`config.mk`:
```
export PLATFORM = asap7
export DESIGN_NAME = apb_to_csr_acc_req_flat
export DESIGN_NICKNAME = d
export VERILOG_FILES = /design/src/rtl/apb_to_csr_acc_req_pkg.sv /design/src/rtl/csr_to_ram_bridge_csr_side_if.sv /design/src/rtl/apb_to_csr_acc_req_ack_watchdog.sv /design/src/rtl/apb_to_csr_acc_req.sv /design/src/flat_wrapper.sv
export SDC_FILE = /design/constraint.sdc
export NUM_CORES = 1
export LEC_CHECK = 0
export ABC_CLOCK_PERIOD_IN_PS = 180
export BUFFER_PORTS_ARGS = -buffer_cell BUFx2_ASAP7_75t_R
export CAP_MARGIN = 20
export CORE_UTILIZATION = 47
export CORNER = BC
export DETAILED_ROUTE_END_ITERATION = 16
export PLACE_DENSITY_LB_ADDON = 0.2
export SLEW_MARGIN = 20
export SYNTH_ARGS = -nofsm -noshare
export SYNTH_HDL_FRONTEND = slang
export SYNTH_SLANG_ARGS = --single-unit
```
`constraint.sdc`:
```
# times in ps, capacitances in fF
create_clock -name i_clk -period 180 [get_ports i_clk]
set_input_delay 27 -clock i_clk [delete_from_list [all_inputs] [get_ports i_clk]]
set_output_delay 27 -clock i_clk [all_outputs]
set_load 0.5 [all_outputs]
```
`src/rtl/apb_to_csr_acc_req_pkg.sv`:
```
// Shared types and helpers for the APB-to-CSR access request bridge.
package apb_to_csr_acc_req_pkg;

  // Transfer sequencing states.
  typedef enum logic [1:0] {
    ST_IDLE     = 2'd0,
    ST_WAIT_ACK = 2'd1,
    ST_RESP     = 2'd2
  } state_t;

  localparam int unsigned BITS_PER_BYTE = 8;

  // Widen one byte strobe into the eight bit enables it governs.
  function automatic logic [7:0] expand_strb(input logic strb);
    return {8{strb}};
  endfunction

endpackage

```
`src/rtl/csr_to_ram_bridge_csr_side_if.sv`:
```
// CSR-side access bus between a bus slave and the CSR-to-RAM bridge.
interface csr_to_ram_bridge_csr_side_if #(
  parameter int unsigned WORD_BIT_WIDTH      = 32,
  parameter int unsigned BYTE_ADDR_BIT_WIDTH = 8
);

  logic                           acc_req;
  logic                           acc_req_is_wr;
  logic [BYTE_ADDR_BIT_WIDTH-1:0] byte_addr;
  logic [WORD_BIT_WIDTH-1:0]      wr_data;
  logic [WORD_BIT_WIDTH-1:0]      wr_bit_en;
  logic                           rd_ack;
  logic [WORD_BIT_WIDTH-1:0]      rd_data;
  logic                           wr_ack;

  modport mst_port (
    output acc_req, acc_req_is_wr, byte_addr, wr_data, wr_bit_en,
    input  rd_ack, rd_data, wr_ack
  );

  modport slv_port (
    input  acc_req, acc_req_is_wr, byte_addr, wr_data, wr_bit_en,
    output rd_ack, rd_data, wr_ack
  );

endinterface

```
`src/rtl/apb_to_csr_acc_req_ack_watchdog.sv`:
```
// Saturating cycle counter that flags when an acknowledge has taken too long.
module ack_watchdog #(
  parameter int unsigned TERMINAL_COUNT = 16
) (
  input  logic i_clk,
  input  logic i_async_rst,
  input  logic i_clear,
  input  logic i_enable,
  output logic o_expired
);

  localparam int unsigned CNT_W = $clog2(TERMINAL_COUNT + 1);
  localparam logic [CNT_W-1:0] TC_VAL  = CNT_W'(TERMINAL_COUNT);
  localparam logic [CNT_W-1:0] ONE_VAL = CNT_W'(1);

  logic [CNT_W-1:0] cnt_d;
  logic [CNT_W-1:0] cnt_q;

  // Next count: clear outside a wait, otherwise count up and stick at terminal.
  always_comb begin
    cnt_d = cnt_q;
    if (i_clear) begin
      cnt_d = {CNT_W{1'b0}};
    end else if (i_enable && (cnt_q != TC_VAL)) begin
      cnt_d = cnt_q + ONE_VAL;
    end else begin
      cnt_d = cnt_q;
    end
  end

  // Counter register.
  always_ff @(posedge i_clk or posedge i_async_rst) begin
    if (i_async_rst) begin
      cnt_q <= {CNT_W{1'b0}};
    end else begin
      cnt_q <= cnt_d;
    end
  end

  assign o_expired = (cnt_q == TC_VAL);

endmodule

```
`src/rtl/apb_to_csr_acc_req.sv`:
```
// APB4 slave issuing one single-cycle CSR access request per transfer and
// stalling PREADY until the matching acknowledge or a watchdog timeout.
module apb_to_csr_acc_req
  import apb_to_csr_acc_req_pkg::*;
#(
  parameter int unsigned WORD_BIT_WIDTH      = 32,
  parameter int unsigned BYTE_ADDR_BIT_WIDTH = 8,
  parameter int unsigned ACK_TIMEOUT_CYCLES  = 16
) (
  input  logic                           i_clk,
  input  logic                           i_async_rst,
  input  logic                           i_psel,
  input  logic                           i_penable,
  input  logic                           i_pwrite,
  input  logic [BYTE_ADDR_BIT_WIDTH-1:0] i_paddr,
  input  logic [WORD_BIT_WIDTH-1:0]      i_pwdata,
  input  logic [WORD_BIT_WIDTH/8-1:0]    i_pstrb,
  output logic                           o_pready,
  output logic [WORD_BIT_WIDTH-1:0]      o_prdata,
  output logic                           o_pslverr,
  csr_to_ram_bridge_csr_side_if.mst_port if_csr_side
);

  localparam int STRB_W = WORD_BIT_WIDTH / BITS_PER_BYTE;

  // Reject configurations the bridge or the watchdog cannot honour.
  if (ACK_TIMEOUT_CYCLES < 3) begin : g_bad_timeout
    $error("ACK_TIMEOUT_CYCLES must be at least 3");
  end
  if ((WORD_BIT_WIDTH < 8) || ((WORD_BIT_WIDTH & (WORD_BIT_WIDTH - 1)) != 0)) begin : g_bad_word
    $error("WORD_BIT_WIDTH must be a power of two and at least 8");
  end
  if (($bits(if_csr_side.wr_data) != WORD_BIT_WIDTH) ||
      ($bits(if_csr_side.byte_addr) != BYTE_ADDR_BIT_WIDTH)) begin : g_bad_if
    $error("csr-side interface widths differ from this block's widths");
  end

  state_t                         state_d, state_q;
  logic                           acc_req_d, acc_req_q;
  logic                           is_wr_d, is_wr_q;
  logic [BYTE_ADDR_BIT_WIDTH-1:0] byte_addr_d, byte_addr_q;
  logic [WORD_BIT_WIDTH-1:0]      wr_data_d, wr_data_q;
  logic [WORD_BIT_WIDTH-1:0]      wr_bit_en_d, wr_bit_en_q;
  logic                           pready_d, pready_q;
  logic                           pslverr_d, pslverr_q;
  logic [WORD_BIT_WIDTH-1:0]      prdata_d, prdata_q;

  logic setup_s;
  logic ack_match_s;
  logic expired_s;

  assign setup_s     = i_psel && !i_penable;
  assign ack_match_s = is_wr_q ? if_csr_side.wr_ack : if_csr_side.rd_ack;

  ack_watchdog #(
    .TERMINAL_COUNT (ACK_TIMEOUT_CYCLES)
  ) u_ack_watchdog (
    .i_clk       (i_clk),
    .i_async_rst (i_async_rst),
    .i_clear     (state_q != ST_WAIT_ACK),
    .i_enable    (state_q == ST_WAIT_ACK),
    .o_expired   (expired_s)
  );

  // Transfer sequencing: capture on setup, wait for ack or timeout, pulse response.
  always_comb begin
    state_d     = state_q;
    acc_req_d   = 1'b0;
    is_wr_d     = is_wr_q;
    byte_addr_d = byte_addr_q;
    wr_data_d   = wr_data_q;
    wr_bit_en_d = wr_bit_en_q;
    pready_d    = 1'b0;
    pslverr_d   = 1'b0;
    prdata_d    = prdata_q;
    case (state_q)
      ST_IDLE: begin
        if (setup_s) begin
          acc_req_d   = 1'b1;
          is_wr_d     = i_pwrite;
          byte_addr_d = i_paddr;
          wr_data_d   = i_pwrite ? i_pwdata : {WORD_BIT_WIDTH{1'b0}};
          for (int k = 0; k < STRB_W; k++) begin
            wr_bit_en_d[8*k +: 8] = i_pwrite ? expand_strb(i_pstrb[k]) : 8'h00;
          end
          state_d = ST_WAIT_ACK;
        end else begin
          state_d = ST_IDLE;
        end
      end
      ST_WAIT_ACK: begin
        // An acknowledge coinciding with expiry still completes cleanly.
        if (ack_match_s) begin
          pready_d  = 1'b1;
          pslverr_d = 1'b0;
          if (!is_wr_q) begin
            prdata_d = if_csr_side.rd_data;
          end else begin
            prdata_d = prdata_q;
          end
          state_d = ST_RESP;
        end else if (expired_s) begin
          pready_d  = 1'b1;
          pslverr_d = 1'b1;
          prdata_d  = {WORD_BIT_WIDTH{1'b0}};
          state_d   = ST_RESP;
        end else begin
          state_d = ST_WAIT_ACK;
        end
      end
      ST_RESP: begin
        state_d = ST_IDLE;
      end
      default: begin
        state_d = ST_IDLE;
      end
    endcase
  end

  // State and output registers.
  always_ff @(posedge i_clk or posedge i_async_rst) begin
    if (i_async_rst) begin
      state_q     <= ST_IDLE;
      acc_req_q   <= 1'b0;
      is_wr_q     <= 1'b0;
      byte_addr_q <= {BYTE_ADDR_BIT_WIDTH{1'b0}};
      wr_data_q   <= {WORD_BIT_WIDTH{1'b0}};
      wr_bit_en_q <= {WORD_BIT_WIDTH{1'b0}};
      pready_q    <= 1'b0;
      pslverr_q   <= 1'b0;
      prdata_q    <= {WORD_BIT_WIDTH{1'b0}};
    end else begin
      state_q     <= state_d;
      acc_req_q   <= acc_req_d;
      is_wr_q     <= is_wr_d;
      byte_addr_q <= byte_addr_d;
      wr_data_q   <= wr_data_d;
      wr_bit_en_q <= wr_bit_en_d;
      pready_q    <= pready_d;
      pslverr_q   <= pslverr_d;
      prdata_q    <= prdata_d;
    end
  end

  assign o_pready                  = pready_q;
  assign o_pslverr                 = pslverr_q;
  assign o_prdata                  = prdata_q;
  assign if_csr_side.acc_req       = acc_req_q;
  assign if_csr_side.acc_req_is_wr = is_wr_q;
  assign if_csr_side.byte_addr     = byte_addr_q;
  assign if_csr_side.wr_data       = wr_data_q;
  assign if_csr_side.wr_bit_en     = wr_bit_en_q;

endmodule

```
`src/flat_wrapper.sv`:
```
// flat-port wrapper written by rule: the top's interface ports become plain ports
module apb_to_csr_acc_req_flat import apb_to_csr_acc_req_pkg::*;
#(
  parameter int unsigned WORD_BIT_WIDTH      = 32,
  parameter int unsigned BYTE_ADDR_BIT_WIDTH = 8,
  parameter int unsigned ACK_TIMEOUT_CYCLES  = 16
)
  (i_clk, i_async_rst, i_psel, i_penable, i_pwrite, i_paddr, i_pwdata, i_pstrb, o_pready, o_prdata, o_pslverr, if_csr_side_acc_req, if_csr_side_acc_req_is_wr, if_csr_side_byte_addr, if_csr_side_wr_data, if_csr_side_wr_bit_en, if_csr_side_rd_ack, if_csr_side_rd_data, if_csr_side_wr_ack);
  csr_to_ram_bridge_csr_side_if #(.WORD_BIT_WIDTH(WORD_BIT_WIDTH), .BYTE_ADDR_BIT_WIDTH(BYTE_ADDR_BIT_WIDTH)) if_csr_side_i ();
  input  logic i_clk;
  input  logic i_async_rst;
  input  logic i_psel;
  input  logic i_penable;
  input  logic i_pwrite;
  input  logic [BYTE_ADDR_BIT_WIDTH-1:0] i_paddr;
  input  logic [WORD_BIT_WIDTH-1:0] i_pwdata;
  input  logic [WORD_BIT_WIDTH/8-1:0] i_pstrb;
  output logic o_pready;
  output logic [WORD_BIT_WIDTH-1:0] o_prdata;
  output logic o_pslverr;
  output wire logic [$bits(if_csr_side_i.acc_req)-1:0] if_csr_side_acc_req;
  output wire logic [$bits(if_csr_side_i.acc_req_is_wr)-1:0] if_csr_side_acc_req_is_wr;
  output wire logic [$bits(if_csr_side_i.byte_addr)-1:0] if_csr_side_byte_addr;
  output wire logic [$bits(if_csr_side_i.wr_data)-1:0] if_csr_side_wr_data;
  output wire logic [$bits(if_csr_side_i.wr_bit_en)-1:0] if_csr_side_wr_bit_en;
  input wire logic [$bits(if_csr_side_i.rd_ack)-1:0] if_csr_side_rd_ack;
  input wire logic [$bits(if_csr_side_i.rd_data)-1:0] if_csr_side_rd_data;
  input wire logic [$bits(if_csr_side_i.wr_ack)-1:0] if_csr_side_wr_ack;
  assign if_csr_side_acc_req = if_csr_side_i.acc_req;
  assign if_csr_side_acc_req_is_wr = if_csr_side_i.acc_req_is_wr;
  assign if_csr_side_byte_addr = if_csr_side_i.byte_addr;
  assign if_csr_side_wr_data = if_csr_side_i.wr_data;
  assign if_csr_side_wr_bit_en = if_csr_side_i.wr_bit_en;
  assign if_csr_side_i.rd_ack = if_csr_side_rd_ack;
  assign if_csr_side_i.rd_data = if_csr_side_rd_data;
  assign if_csr_side_i.wr_ack = if_csr_side_wr_ack;
  apb_to_csr_acc_req #(.WORD_BIT_WIDTH(WORD_BIT_WIDTH), .BYTE_ADDR_BIT_WIDTH(BYTE_ADDR_BIT_WIDTH), .ACK_TIMEOUT_CYCLES(ACK_TIMEOUT_CYCLES)) u_core (.i_clk(i_clk), .i_async_rst(i_async_rst), .i_psel(i_psel), .i_penable(i_penable), .i_pwrite(i_pwrite), .i_paddr(i_paddr), .i_pwdata(i_pwdata), .i_pstrb(i_pstrb), .o_pready(o_pready), .o_prdata(o_prdata), .o_pslverr(o_pslverr), .if_csr_side(if_csr_side_i));
endmodule
```
; Word level (Yosys, flattened, before mapping)
; Index checks and enable logic that the tools add are counted.
[word_totals]
reg_bits = 115
[op_classes]
n_addsub = 1
eq_ne = 5
mux = 22
reduce_logical = 8
[ops]
columns = cell, count
row1 = 32-bit 2-to-1 mux, 4
row2 = 8-bit 2-to-1 mux, 4
row3 = 5-bit 2-to-1 mux, 2
row4 = 1-bit 2-to-1 mux, 9
row5 = "5-bit by 1-bit adder with 5-bit output, second input constant", 1
row6 = "5-bit == test, second input constant", 1
row7 = "5-bit inequality test, second input constant", 1
row8 = 2-bit 2-to-1 mux, 2
row9 = 2-bit one-hot mux with 2 select lines, 1
row10 = 2-bit nonzero test, 2
row11 = 3-bit AND reduction, 1
row12 = "2-bit by 1-bit == test with 1-bit output, second input constant", 1
row13 = 1-bit logical AND, 2
row14 = 2-bit zero test, 1
row15 = "2-bit by 1-bit inequality test with 1-bit output, second input constant", 1
row16 = "2-bit inequality test, second input constant", 1
row17 = 2-bit AND reduction, 1
row18 = 1-bit zero test, 1

; Depth between registers and ports, before layout
; Gate-level depths: netlist (run 1).
[logic_depth]
depth_word = 4
mapped_depth = 6
ltp_nobuf = 3

; Cells and area by module
; A second synthesis (run 1) with hierarchy kept.
[unflattened]
cells_unflattened = 505
area_unflattened_um2 = 68.832
[by_module_without_submodules]
columns = mod, n_inst, cells_per_inst, area_per_inst_um2, seq_area_each_um2
row1 = apb_to_csr_acc_req, 1, 474, 64.575, 30.705
row2 = ack_watchdog, 1, 31, 4.257, 1.895

; Least setup slack after synthesis (run 1)
; OpenSTA, ideal clock, no wires.
[synth_path]
path_kind = register -> register
start = reg u_core.is_wr_q (netlist: u_core.if_csr_side.acc_req_is_wr)
end = reg u_core.prdata_q[10] (netlist: u_core.o_prdata[10])
setup_time_ps = 14.7
arrival_time_ps = 141.0
required_time_ps = 165.3
setup_slack_ps = 24.3
stages_incl_launch_ff = 6
n_path_buf = 2
cell_sequence = DFFASRHQNx1 AND2x4 BUFx6f BUFx4f AND4x2 AO211x2
[synth_via]
elab_chain_cells = 3
word_cells_on_any_way = 5
classes_between = 1 x eq/ne / 2 x mux / 2 x reduce/logical
[synth_rtl]
columns = item, line
row1 = start: declaration, apb_to_csr_acc_req.sv:40  ; logic is_wr_d, is_wr_q;
row2 = start signal: assignment, apb_to_csr_acc_req.sv:135  ; is_wr_q <= is_wr_d;
row3 = 1-bit 2-to-1 mux, apb_to_csr_acc_req.sv:53  ; assign ack_match_s = is_wr_q ? if_csr_side.wr_ack : if_csr_side.rd_ack;
row4 = 2-bit inequality test (no source line) or 2-bit nonzero test (tied branches), -
row5 = 3-bit AND reduction (no source line), -
row6 = end signal: assignment, apb_to_csr_acc_req.sv:131  ; prdata_q <= {WORD_BIT_WIDTH{1'b0}};
row7 = end signal: assignment, apb_to_csr_acc_req.sv:141  ; prdata_q <= prdata_d;
row8 = end: declaration, apb_to_csr_acc_req.sv:46  ; logic [WORD_BIT_WIDTH-1:0] prdata_d, prdata_q;
; Several ways; a longest one is shown, not always the timed one.
; A chain may end at the register's enable or synchronous reset.

==> results.yml, run 1 <==
logic_synthesis:
  synthXorXnorAreaFrac_pct: 0.441
  synthAdderAreaFrac_pct: 0
  netlist_instances: 464
  synth_area_leaders: "DFFASRHQNx1 (45%), AO211x2 (11%), AOI211x1 (7.9%), AND5x1 (5.8%), INVx1 (5.5%)"
  yosys.area_share.simple_pct: 13.9
  synth_compound_area_share_pct: 25.4
  syn_area_um2: 72.7
  ys_ff_latch: 86
  yosysTopAreaCell: "DFFASRHQNx1"
  async_reset_ff_share_pct: 100
  synthFlopType: "DFFASRHQNx1"
  yosys_warnings: 1
  synth_cell_types: 29
  synth_common_cells: "INVx1 (92), DFFASRHQNx1 (86), BUFx2 (46), AND5x1 (36)"
  post-synth-top-count-cell: "INVx1"
  synth_comb_area_leader: "compound AO/OA/AOI/OAI gates"
  synth_top_area_share_pct: 44.8
  seq_area_frac_synth_pct: 44.8
  avgSynthCellArea_um2: 0.157
power:
  power.switching_mw: 1.21
  powerDensity_nw_per_um2: 34300
  ir_drop_mv: 10.7
  clkPwrFrac_pct: 15.0
  p_sw_share_pct: 38.4
  p_int_mw: 1.95
  share_comb_of_total_power_pct: 49.5
  sequentialPowerShare_pct: 35.5
  finalPower_mw: 3.16
  total_leakage_power_nw: 44.9
die:
  ios: 191
  core.rowCount: 45
  start_util_pct: 48.4
  core_area_um2: 150
  die_y_um: 14.4
  die_w_um: 14.4
  die-area_um2: 209
cells_and_area:
  syn_to_final_growth_pct: 26.9
  drive_above_1_share_pct: 47.3
  fin_area_um2: 92.3
  post_layout_nonfiller_instances: 820
  fin_nets: 809
  num_antenna_cells: 0
  final_util_pct: 61.4
critical_path:
  cp_max_fo: 46
  crit_arrival_ps: 204
  worst_setup_path_end_kind: "flop"
  critPathLaunchType: "flop"
  max_stage_delay_ps: 60
  path_class: "reg -> reg"
  cp_cell_sequence: "AND2x4 -> AND5x1 -> AO21x2"
  crit_buf_inv: 0
  slowest_stage: "DFFASRHQNx1"
  required_ps: 215
  crit_start: "u_core.o_pready"
  crit_family: "simple AND/OR/NAND/NOR gates"
  r2r-start: "u_core.o_pready"
drt:
  routed_wl_mm: 1.67
  avgViaCountPerCell: 6.87
  drt_pass1_iterations: 4
  final_antenna_net_count: 0
  vias: 5635
  drt_iter0_markers: 199
  routedWlPerCell_um: 2.03
  drc_errors: 0
global_route:
  grt_max_degree: 47
  grt-ovfl-total: 0
  grt_pass1_wl_mm: 2.65
  grt_pass1_vias: 5486
  track_usage_pct: 9.73
sta:
  timing.final.crit_period_ps: 169
  final-setup-viol-count: 0
  timing.final.crit_share_pct: 94.1
  timing.setup.tns_ps: 0
  slew_viol_final: 0
  hold_slack_ps: 2.40
  tightest_slew_ps: 93.4
  fin_ws_ps: 10.6
  slew_headroom_pct: 70.8
  skew_ps: 3.12
  max_freq_mhz: 5900
  final_hold_viol_count: 0
  rsz0062_at_grt: "false"
clock_tree:
  clock_latency_ps: 48
  postCtsHoldBufs: 10
  htree_levels: 3
  clock_sinks: 86
  postCtsSetupRepairBufs: 0
  ctsResizeCount: 0
  clkTransAtPathRegs_ps: 19
  cts_tree: "built"
  cts-root-buf: "BUFx4"
  cts_buffers: 9
  clock_path_buffers: 2
placement:
  place_congestion: 0.592
  io_buffers: 190
  dp_hpwl_mm: 1.18
  pre_cts_ws_ps: 17.5
  dp_cells: 777
  place_area_um2: 88.5
run_status:
  status: "completed"
worst_hold_path:
  hold_class: "in -> reg"
  hp-start: "if_csr_side_wr_ack"
flow_run:
  cap_violations: 0
## flip-flops by register name, summed over array words and instances, names as in the netlist
name                              flops
u_core.if_csr_side.wr_data           32
u_core.state_q                        1
u_core.if_csr_side.byte_addr          8
u_core.o_pslverr                      1
u_core.o_prdata                      32
u_core.if_csr_side.acc_req_is_wr      1
u_core.if_csr_side.acc_req            1
u_core.if_csr_side.wr_bit_en          4
u_core.u_ack_watchdog.cnt_q           5
u_core.o_pready                       1
## placed cells by master, fill, tap and decap left out
cell type / Yosys / routed
BUFx3: 5 / 13
DFFASRHQNx1: 86 / 86
BUFx8: 0 / 1
BUFx2: 46 / 219
INVx4: 0 / 1
AND2x2: 2 / 2
OR4x1: 2 / 2
AO21x1: 6 / 6
BUFx6f: 12 / 9
AND4x1: 27 / 27
AND2x4: 2 / 2
AO33x2: 1 / 1
AOI21x1: 10 / 10
INVx5: 1 / 1
AND5x1: 36 / 36
BUFx12: 0 / 2
INVx3: 0 / 1
XOR2x2: 1 / 1
INVx1: 92 / 91
TIEHIx1: 1 / 86
OR3x1: 1 / 1
AO211x2: 33 / 33
AND4x2: 16 / 16
NAND2x1: 2 / 2
INVx2: 2 / 3
AO21x2: 30 / 30
BUFx4: 2 / 9
AND3x1: 4 / 4
XNOR2x2: 1 / 1
AOI211x1: 33 / 33
OAI21x1: 1 / 1
## logic make-up after synthesis
| logic type | after synthesis |
|---|---|
| xor gates and xnor gates | 2 |
| other | 1 |
| and+or+nand+nor | 92 |
| buffers and inverters | 169 |
| AOI/OAI and AO/OA | 114 |
| DFF | 86 |
## tightest hold or removal path, cell delays in order
cell	delay [ps]
BUFx2	12
AOI21x1	10
AND4x1	15
## power groups by stage
stage	logic [mW]	registers, mW	clock network, mW
5_1_grt	1.65	1.13	0.498
4_1_cts	1.56	1.12	0.478
3_5_place_dp	1.55	1.14	0
6_report	1.57	1.12	0.473
2_1_floorplan	1.26	1.13	0
3_3_place_gp	1.54	1.14	0
## layer usage
metal,share of wire (%),up-vias,wire (um),GRT usage (%)
M1,-,2048,-,-
M2,35,3018,585,21.2
M3,46,446,761,18.3
M4,13,115,213,4.41
M5,6.3,4,105,4.20
M6,0,4,0,0
M7,0,-,0,0
## layout make-up
type                       count  area [um^2]
fill                         791         58.0
timing repair buffer         240         18.3
sequential                    86         32.6
tap                           90         2.62
multi-input combinational    208         28.9
clock inverter                 2        0.160
inverter                      95         4.26
clock buffer                  13         1.63
tie                           86         3.76
## path summary, 6_finish.rpt
| check | end | slack, ps | cells after the start |
|---|---|---|---|
| setup / recovery | u_core.if_csr_side.wr_data[16] | 11 | 3 |
| hold / removal | u_core.o_pslverr | 2 | 3 |
| setup reg to reg | u_core.if_csr_side.wr_data[16] | 11 | 3 |
| hold reg to reg | u_core.if_csr_side.byte_addr[2] | 39 | 1 |
| max in group asynchronous | u_core.o_prdata[8] | 117 | 4 |
| min in group asynchronous | u_core.if_csr_side.wr_data[11] | 4 | 3 |
(Power assumes the default switching activity.)
==> inputs of run 2 (changes only) <==
==> constraint.sdc (replaced) <==
# times in ps, capacitances in fF
create_clock -name i_clk -period 180 [get_ports i_clk]
set_input_delay 27 -clock i_clk [delete_from_list [all_inputs] [get_ports i_clk]]
set_output_delay 27 -clock i_clk [all_outputs]
set_load 10 [all_outputs]
==> run 2 against run 1 <==
Compared with the run above: largest power group unchanged; critical path depth shrank 1; largest cell class unchanged; via count increased by 0.20%; clock power about the same; hold slack worse by 0.084 ps; count of clock-buffer cells in the layout is the same; combinational power increased by 75%; global-route usage did not move; clock skew is essentially flat; critical endpoint is now if_csr_side_wr_bit_en[30]; final area rose by 0.21%.
==> results.yml, run 2 (synthesis gave the netlist of run 1 again) <==
run_status:
  status: "completed"
placement:
  dp_hpwl_mm: 1.18
  place_area_um2: 88.5
  io_buffers: 190
  place_congestion: 0.592
cells_and_area:
  seqCellArea_um2: 32.6
  fillerInstances: 798
  final_common_cell: "BUFx2"
  syn_to_final_growth_pct: 27.1
  final_util_pct: 61.6
  layout_common_cells: "BUFx2 (216), INVx1 (91), DFFASRHQNx1 (86), TIEHIx1 (86), AND5x1 (36)"
  fin_area_um2: 92.5
  multi_input_area_um2: 28.9
  num_antenna_cells: 0
  fin_nets: 810
  drive_above_1_share_pct: 47.3
sta:
  rsz0062_at_grt: "true"
  final-setup-viol-count: 0
  final_hold_viol_count: 0
  slew_viol_final: 0
  hold_slack_ps: 2.31
  timing.final.crit_period_ps: 174
  max_freq_mhz: 5750
  slew_headroom_pct: 70.3
  tightest_slew_ps: 95.2
  skew_ps: 3.10
  timing.final.crit_share_pct: 96.6
clock_tree:
  cts_buffers: 9
  clkTransAtPathRegs_ps: 19
  cts_tree: "built"
  cts-root-buf: "BUFx4"
  htree_levels: 3
  clock_path_buffers: 2
  clock_sinks: 86
  clock_latency_ps: 48
drt:
  routed_wl_mm: 1.67
  routedWlPerCell_um: 2.04
  drc_errors: 0
  vias: 5646
  drt_iter0_markers: 202
  drt_pass1_iterations: 4
  final_antenna_net_count: 0
  avgViaCountPerCell: 6.88
global_route:
  grt_pass1_wl_mm: 2.65
  track_usage_pct: 9.73
  grt_pass1_vias: 5486
  grt_max_degree: 47
  grt-ovfl-total: 0
critical_path:
  required_ps: 153
  r2r_slack_ps: 14
  worst_setup_path_end_kind: "output port"
  crit_arrival_ps: 147
  cp_max_fo: 9
  rr_worst_depth: 3
  critPathLaunchType: "flop"
  path_class: "reg -> out"
power:
  share_comb_of_total_power_pct: 63.3
  ir_drop_mv: 11.1
  total_leakage_power_nw: 45.2
  power.switching_mw: 2.35
  clkPwrFrac_pct: 10.9
  p_int_mw: 1.98
  powerDensity_nw_per_um2: 46800
  sequentialPowerShare_pct: 25.8
  p_sw_share_pct: 54.3
flow_run:
  cap_violations: 0
die:
  die-area_um2: 209
  ios: 191
  core_area_um2: 150
  die_w_um: 14.4
  start_util_pct: 48.4
  core.rowCount: 45
  die_y_um: 14.4
worst_hold_path:
  hold-path-cell-count: 3
  hold_class: "in -> reg"
==> run 2: changes by cell type in the layout (fill, tap and decap cells not counted) <==
cell / before / now
BUFx2: 219 / 216
BUFx3: 13 / 16
BUFx6f: 9 / 10
==> run 2: power by group through the flow <==
stage	registers (mW)	clock network [mW]	logic (mW)
after floorplan	1.13	0	2.41
after global placement	1.14	0	2.70
after detailed placement	1.14	0	2.71
after CTS	1.12	0.478	2.72
after global routing	1.13	0.498	2.82
final	1.12	0.474	2.74
==> run 2: per-layer routing <==
layer	wire length (um)	global-route usage [%]	vias up
M2	589	21.2	3021
M7	0	0	-
M6	0	0	4
M5	105	4.20	4
M4	209	4.41	118
M1	-	-	2050
M3	769	18.3	449
==> run 2: metrics by stage <==
stage	setup TNS (ps)	power [mW]	worst slack (ps)	instances
after global routing	-12.9	4.45	-1.04	821
after global placement	0	3.84	18.3	777
after detailed placement	0	3.85	17.5	777
after floorplan	0	3.54	9.64	549
final	0	4.33	6.18	821
after CTS	0	4.32	1.64	802
==> run 2: repair_timing <==
item | in CTS | in global routing
endpoints found under the hold margin | 28 | 18
resized for setup | 0 | 3
setup buffers | 0 | 1
hold buffers | 10 | 18
setup endpoints to repair | 0 | 15
==> run 2: worst paths after layout <==
path | end | startpoint
worst max-delay path | if_csr_side_wr_bit_en[30] | u_core.if_csr_side.wr_bit_en[30]
worst min-delay path | u_core.o_pslverr | if_csr_side_wr_ack
worst max register to register | u_core.if_csr_side.wr_data[16] | u_core.state_q[0]
worst min register to register | u_core.if_csr_side.byte_addr[2] | u_core.if_csr_side.byte_addr[2]
max in group asynchronous | u_core.o_prdata[8] | i_async_rst
min in group asynchronous | u_core.if_csr_side.wr_data[11] | i_async_rst
==> run 2: area by class of cell <==
class                   instances  area share [%]
clock inverters                 2           0.173
well taps                      90            2.84
repair buffers                241            20.0
multi-input cells             208            31.3
inverters                      95            4.60
tie cells                      86            4.07
flip-flops and latches         86            35.3
clock buffers                  13            1.77
==> run 2: worst max-delay path: stages (launching register included) <==
cell	delay (ps)
DFFASRHQNx1	41
INVx1	23
BUFx2	33
==> inputs of run 3 (changes only) <==
--- a/config.mk
+++ b/config.mk
@@ -6,11 +6,12 @@
 export NUM_CORES = 1
 export LEC_CHECK = 0
 export ABC_CLOCK_PERIOD_IN_PS = 180
-export BUFFER_PORTS_ARGS = -buffer_cell BUFx2_ASAP7_75t_R
 export CAP_MARGIN = 20
-export CORE_UTILIZATION = 47
+export CORE_MARGIN = 1.5
+export CORE_UTILIZATION = 57
 export CORNER = BC
 export DETAILED_ROUTE_END_ITERATION = 16
+export DONT_BUFFER_PORTS = 1
 export PLACE_DENSITY_LB_ADDON = 0.2
 export SLEW_MARGIN = 20
 export SYNTH_ARGS = -nofsm -noshare
==> run 3 against run 2 <==
Compared with the run above: the run now ends with setup timing unresolved; worst setup slack worse by 8.9 ps; core utilization up 8.7 points; final cell count down 11%; register-to-register slack worse by 11 ps; sequential cell count unchanged; critical path depth unchanged.
==> results.yml, run 3 (synthesis gave the netlist of run 1 again) <==
drt:
  avgViaCountPerCell: 7.29
  routed_wl_mm: 1.65
  drt_iter0_markers: 159
  drt_pass1_iterations: 4
  final_antenna_net_count: 0
  vias: 5323
  drc_errors: 0
  routedWlPerCell_um: 2.26
clock_tree:
  clock_latency_ps: 47
  htree_levels: 3
  cts_tree: "built"
  cts_buffers: 9
  clock_path_buffers: 2
  clkTransAtPathRegs_ps: 18
  cts-root-buf: "BUFx4"
  clock_sinks: 86
  postCtsSetupRepairBufs: 0
cells_and_area:
  final_util_pct: 70.3
  drive_above_1_share_pct: 41.2
  fin_area_um2: 87.3
  fillerInstances: 592
  fin_nets: 726
  num_antenna_cells: 0
  layout_common_cells: "BUFx2 (98), INVx1 (87), DFFASRHQNx1 (86), TIEHIx1 (86), BUFx3 (52)"
  final_common_cell: "BUFx2"
  syn_to_final_growth_pct: 20.1
  post_layout_nonfiller_instances: 730
die:
  die_y_um: 14.3
  core_area_um2: 124
  core.rowCount: 41
  start_util_pct: 58.5
  die-area_um2: 204
  ios: 191
  die_w_um: 14.3
placement:
  io_buffers: 0
  place_area_um2: 78.9
  place_congestion: 0.564
  dp_cells: 621
  dp_hpwl_mm: 1.18
critical_path:
  path_class: "reg -> out"
  critPathLaunchType: "flop"
  crit_arrival_ps: 156
  required_ps: 153
  worst_setup_path_end_kind: "output port"
  cp_max_fo: 7
run_status:
  violations: "setup timing"
  status: "finished with violations"
sta:
  timing.setup.tns_ps: -17.3
  rsz0062_at_grt: "true"
  skew_ps: 2.68
  slew_viol_final: 0
  final-setup-viol-count: 7
  fin_ws_ps: -2.71
  slew_headroom_pct: 64.7
  timing.final.crit_period_ps: 183
  tightest_slew_ps: 113
  timing.final.crit_share_pct: 102
  max_freq_mhz: 5470
  final_hold_viol_count: 0
power:
  powerDensity_nw_per_um2: 47500
  total_leakage_power_nw: 43.6
  ir_drop_mv: 27.6
  finalPower_mw: 4.15
global_route:
  grt_max_degree: 47
  grt_pass1_wl_mm: 2.59
  grt_pass1_vias: 5074
  grt-ovfl-total: 0
  track_usage_pct: 9.58
flow_run:
  cap_violations: 0
worst_hold_path:
  hold_class: "in -> reg"
[run 3: cell count changes in the layout (fill, tap and decap cells not counted)]
cell	delta
BUFx12	-1
INVx4	-1
BUFx2	-118
BUFx24	+2
BUFx3	+36
INVx1	-4
INVx2	+3
[run 3: layout make-up]
type	instances	area, um^2	area share (%)
Inverter	95	4.33	4.96
Sequential cell	86	32.6	37.3
Tie cell	86	3.76	4.31
Multi-Input combinational cell	208	28.9	33.1
Tap cell	82	2.39	2.74
Clock buffer	16	1.69	1.94
Timing Repair Buffer	157	13.7	15.6
[run 3: what timing repair did]
action | CTS | global route
setup endpoints to repair | 7 | 7
pin swaps | 0 | 0
resized for setup | 1 | 0
hold endpoints to repair | 116 | 10
hold buffers | 83 | 10
cloned | 0 | 0
[run 3: worst max-delay path, cell delays in order (launching register included)]
cell,delay [ps]
DFFASRHQNx1,47
INVx3,21
BUFx24,33
[run 3: power breakdown]
group,total (mW),internal (mW),switching (mW)
registers,1.12,0.991,0.134
logic,2.58,0.656,1.93
clock network,0.444,0.217,0.227
total,4.15,1.86,2.29
[run 3: path summary, 6_finish.rpt]
check	from	endpoint	slack (ps)	depth (start not counted)
max	u_core.if_csr_side.wr_bit_en[7]	if_csr_side_wr_bit_en[1]	-3	2
min	if_csr_side_rd_data[3]	u_core.o_prdata[3]	2	3
max reg2reg	u_core.o_pready	u_core.if_csr_side.wr_data[30]	2	4
min reg2reg	u_core.if_csr_side.byte_addr[6]	u_core.if_csr_side.byte_addr[6]	40	1
max in group asynchronous	i_async_rst	u_core.o_prdata[21]	142	4
min in group asynchronous	i_async_rst	u_core.u_ack_watchdog.cnt_q[1]	8	4
[run 3: per-layer routing]
layer	GRT usage [%]	routed length, um	up-vias
M1	-	-	1883
M2	19.9	550	2867
M3	18.4	782	449
M4	4.64	217	124
M5	4.27	102	0
M6	0	0	0
M7	0	0	-
[run 3: per-stage QoR]
step                      hold slack, ps  setup slack [ps]
after floorplan                     37.8              9.64
after global placement              24.4              19.0
after detailed placement            24.0              16.6
after CTS                          0.211             -4.02
after global routing              0.0480             -11.0
final                               2.31             -2.71
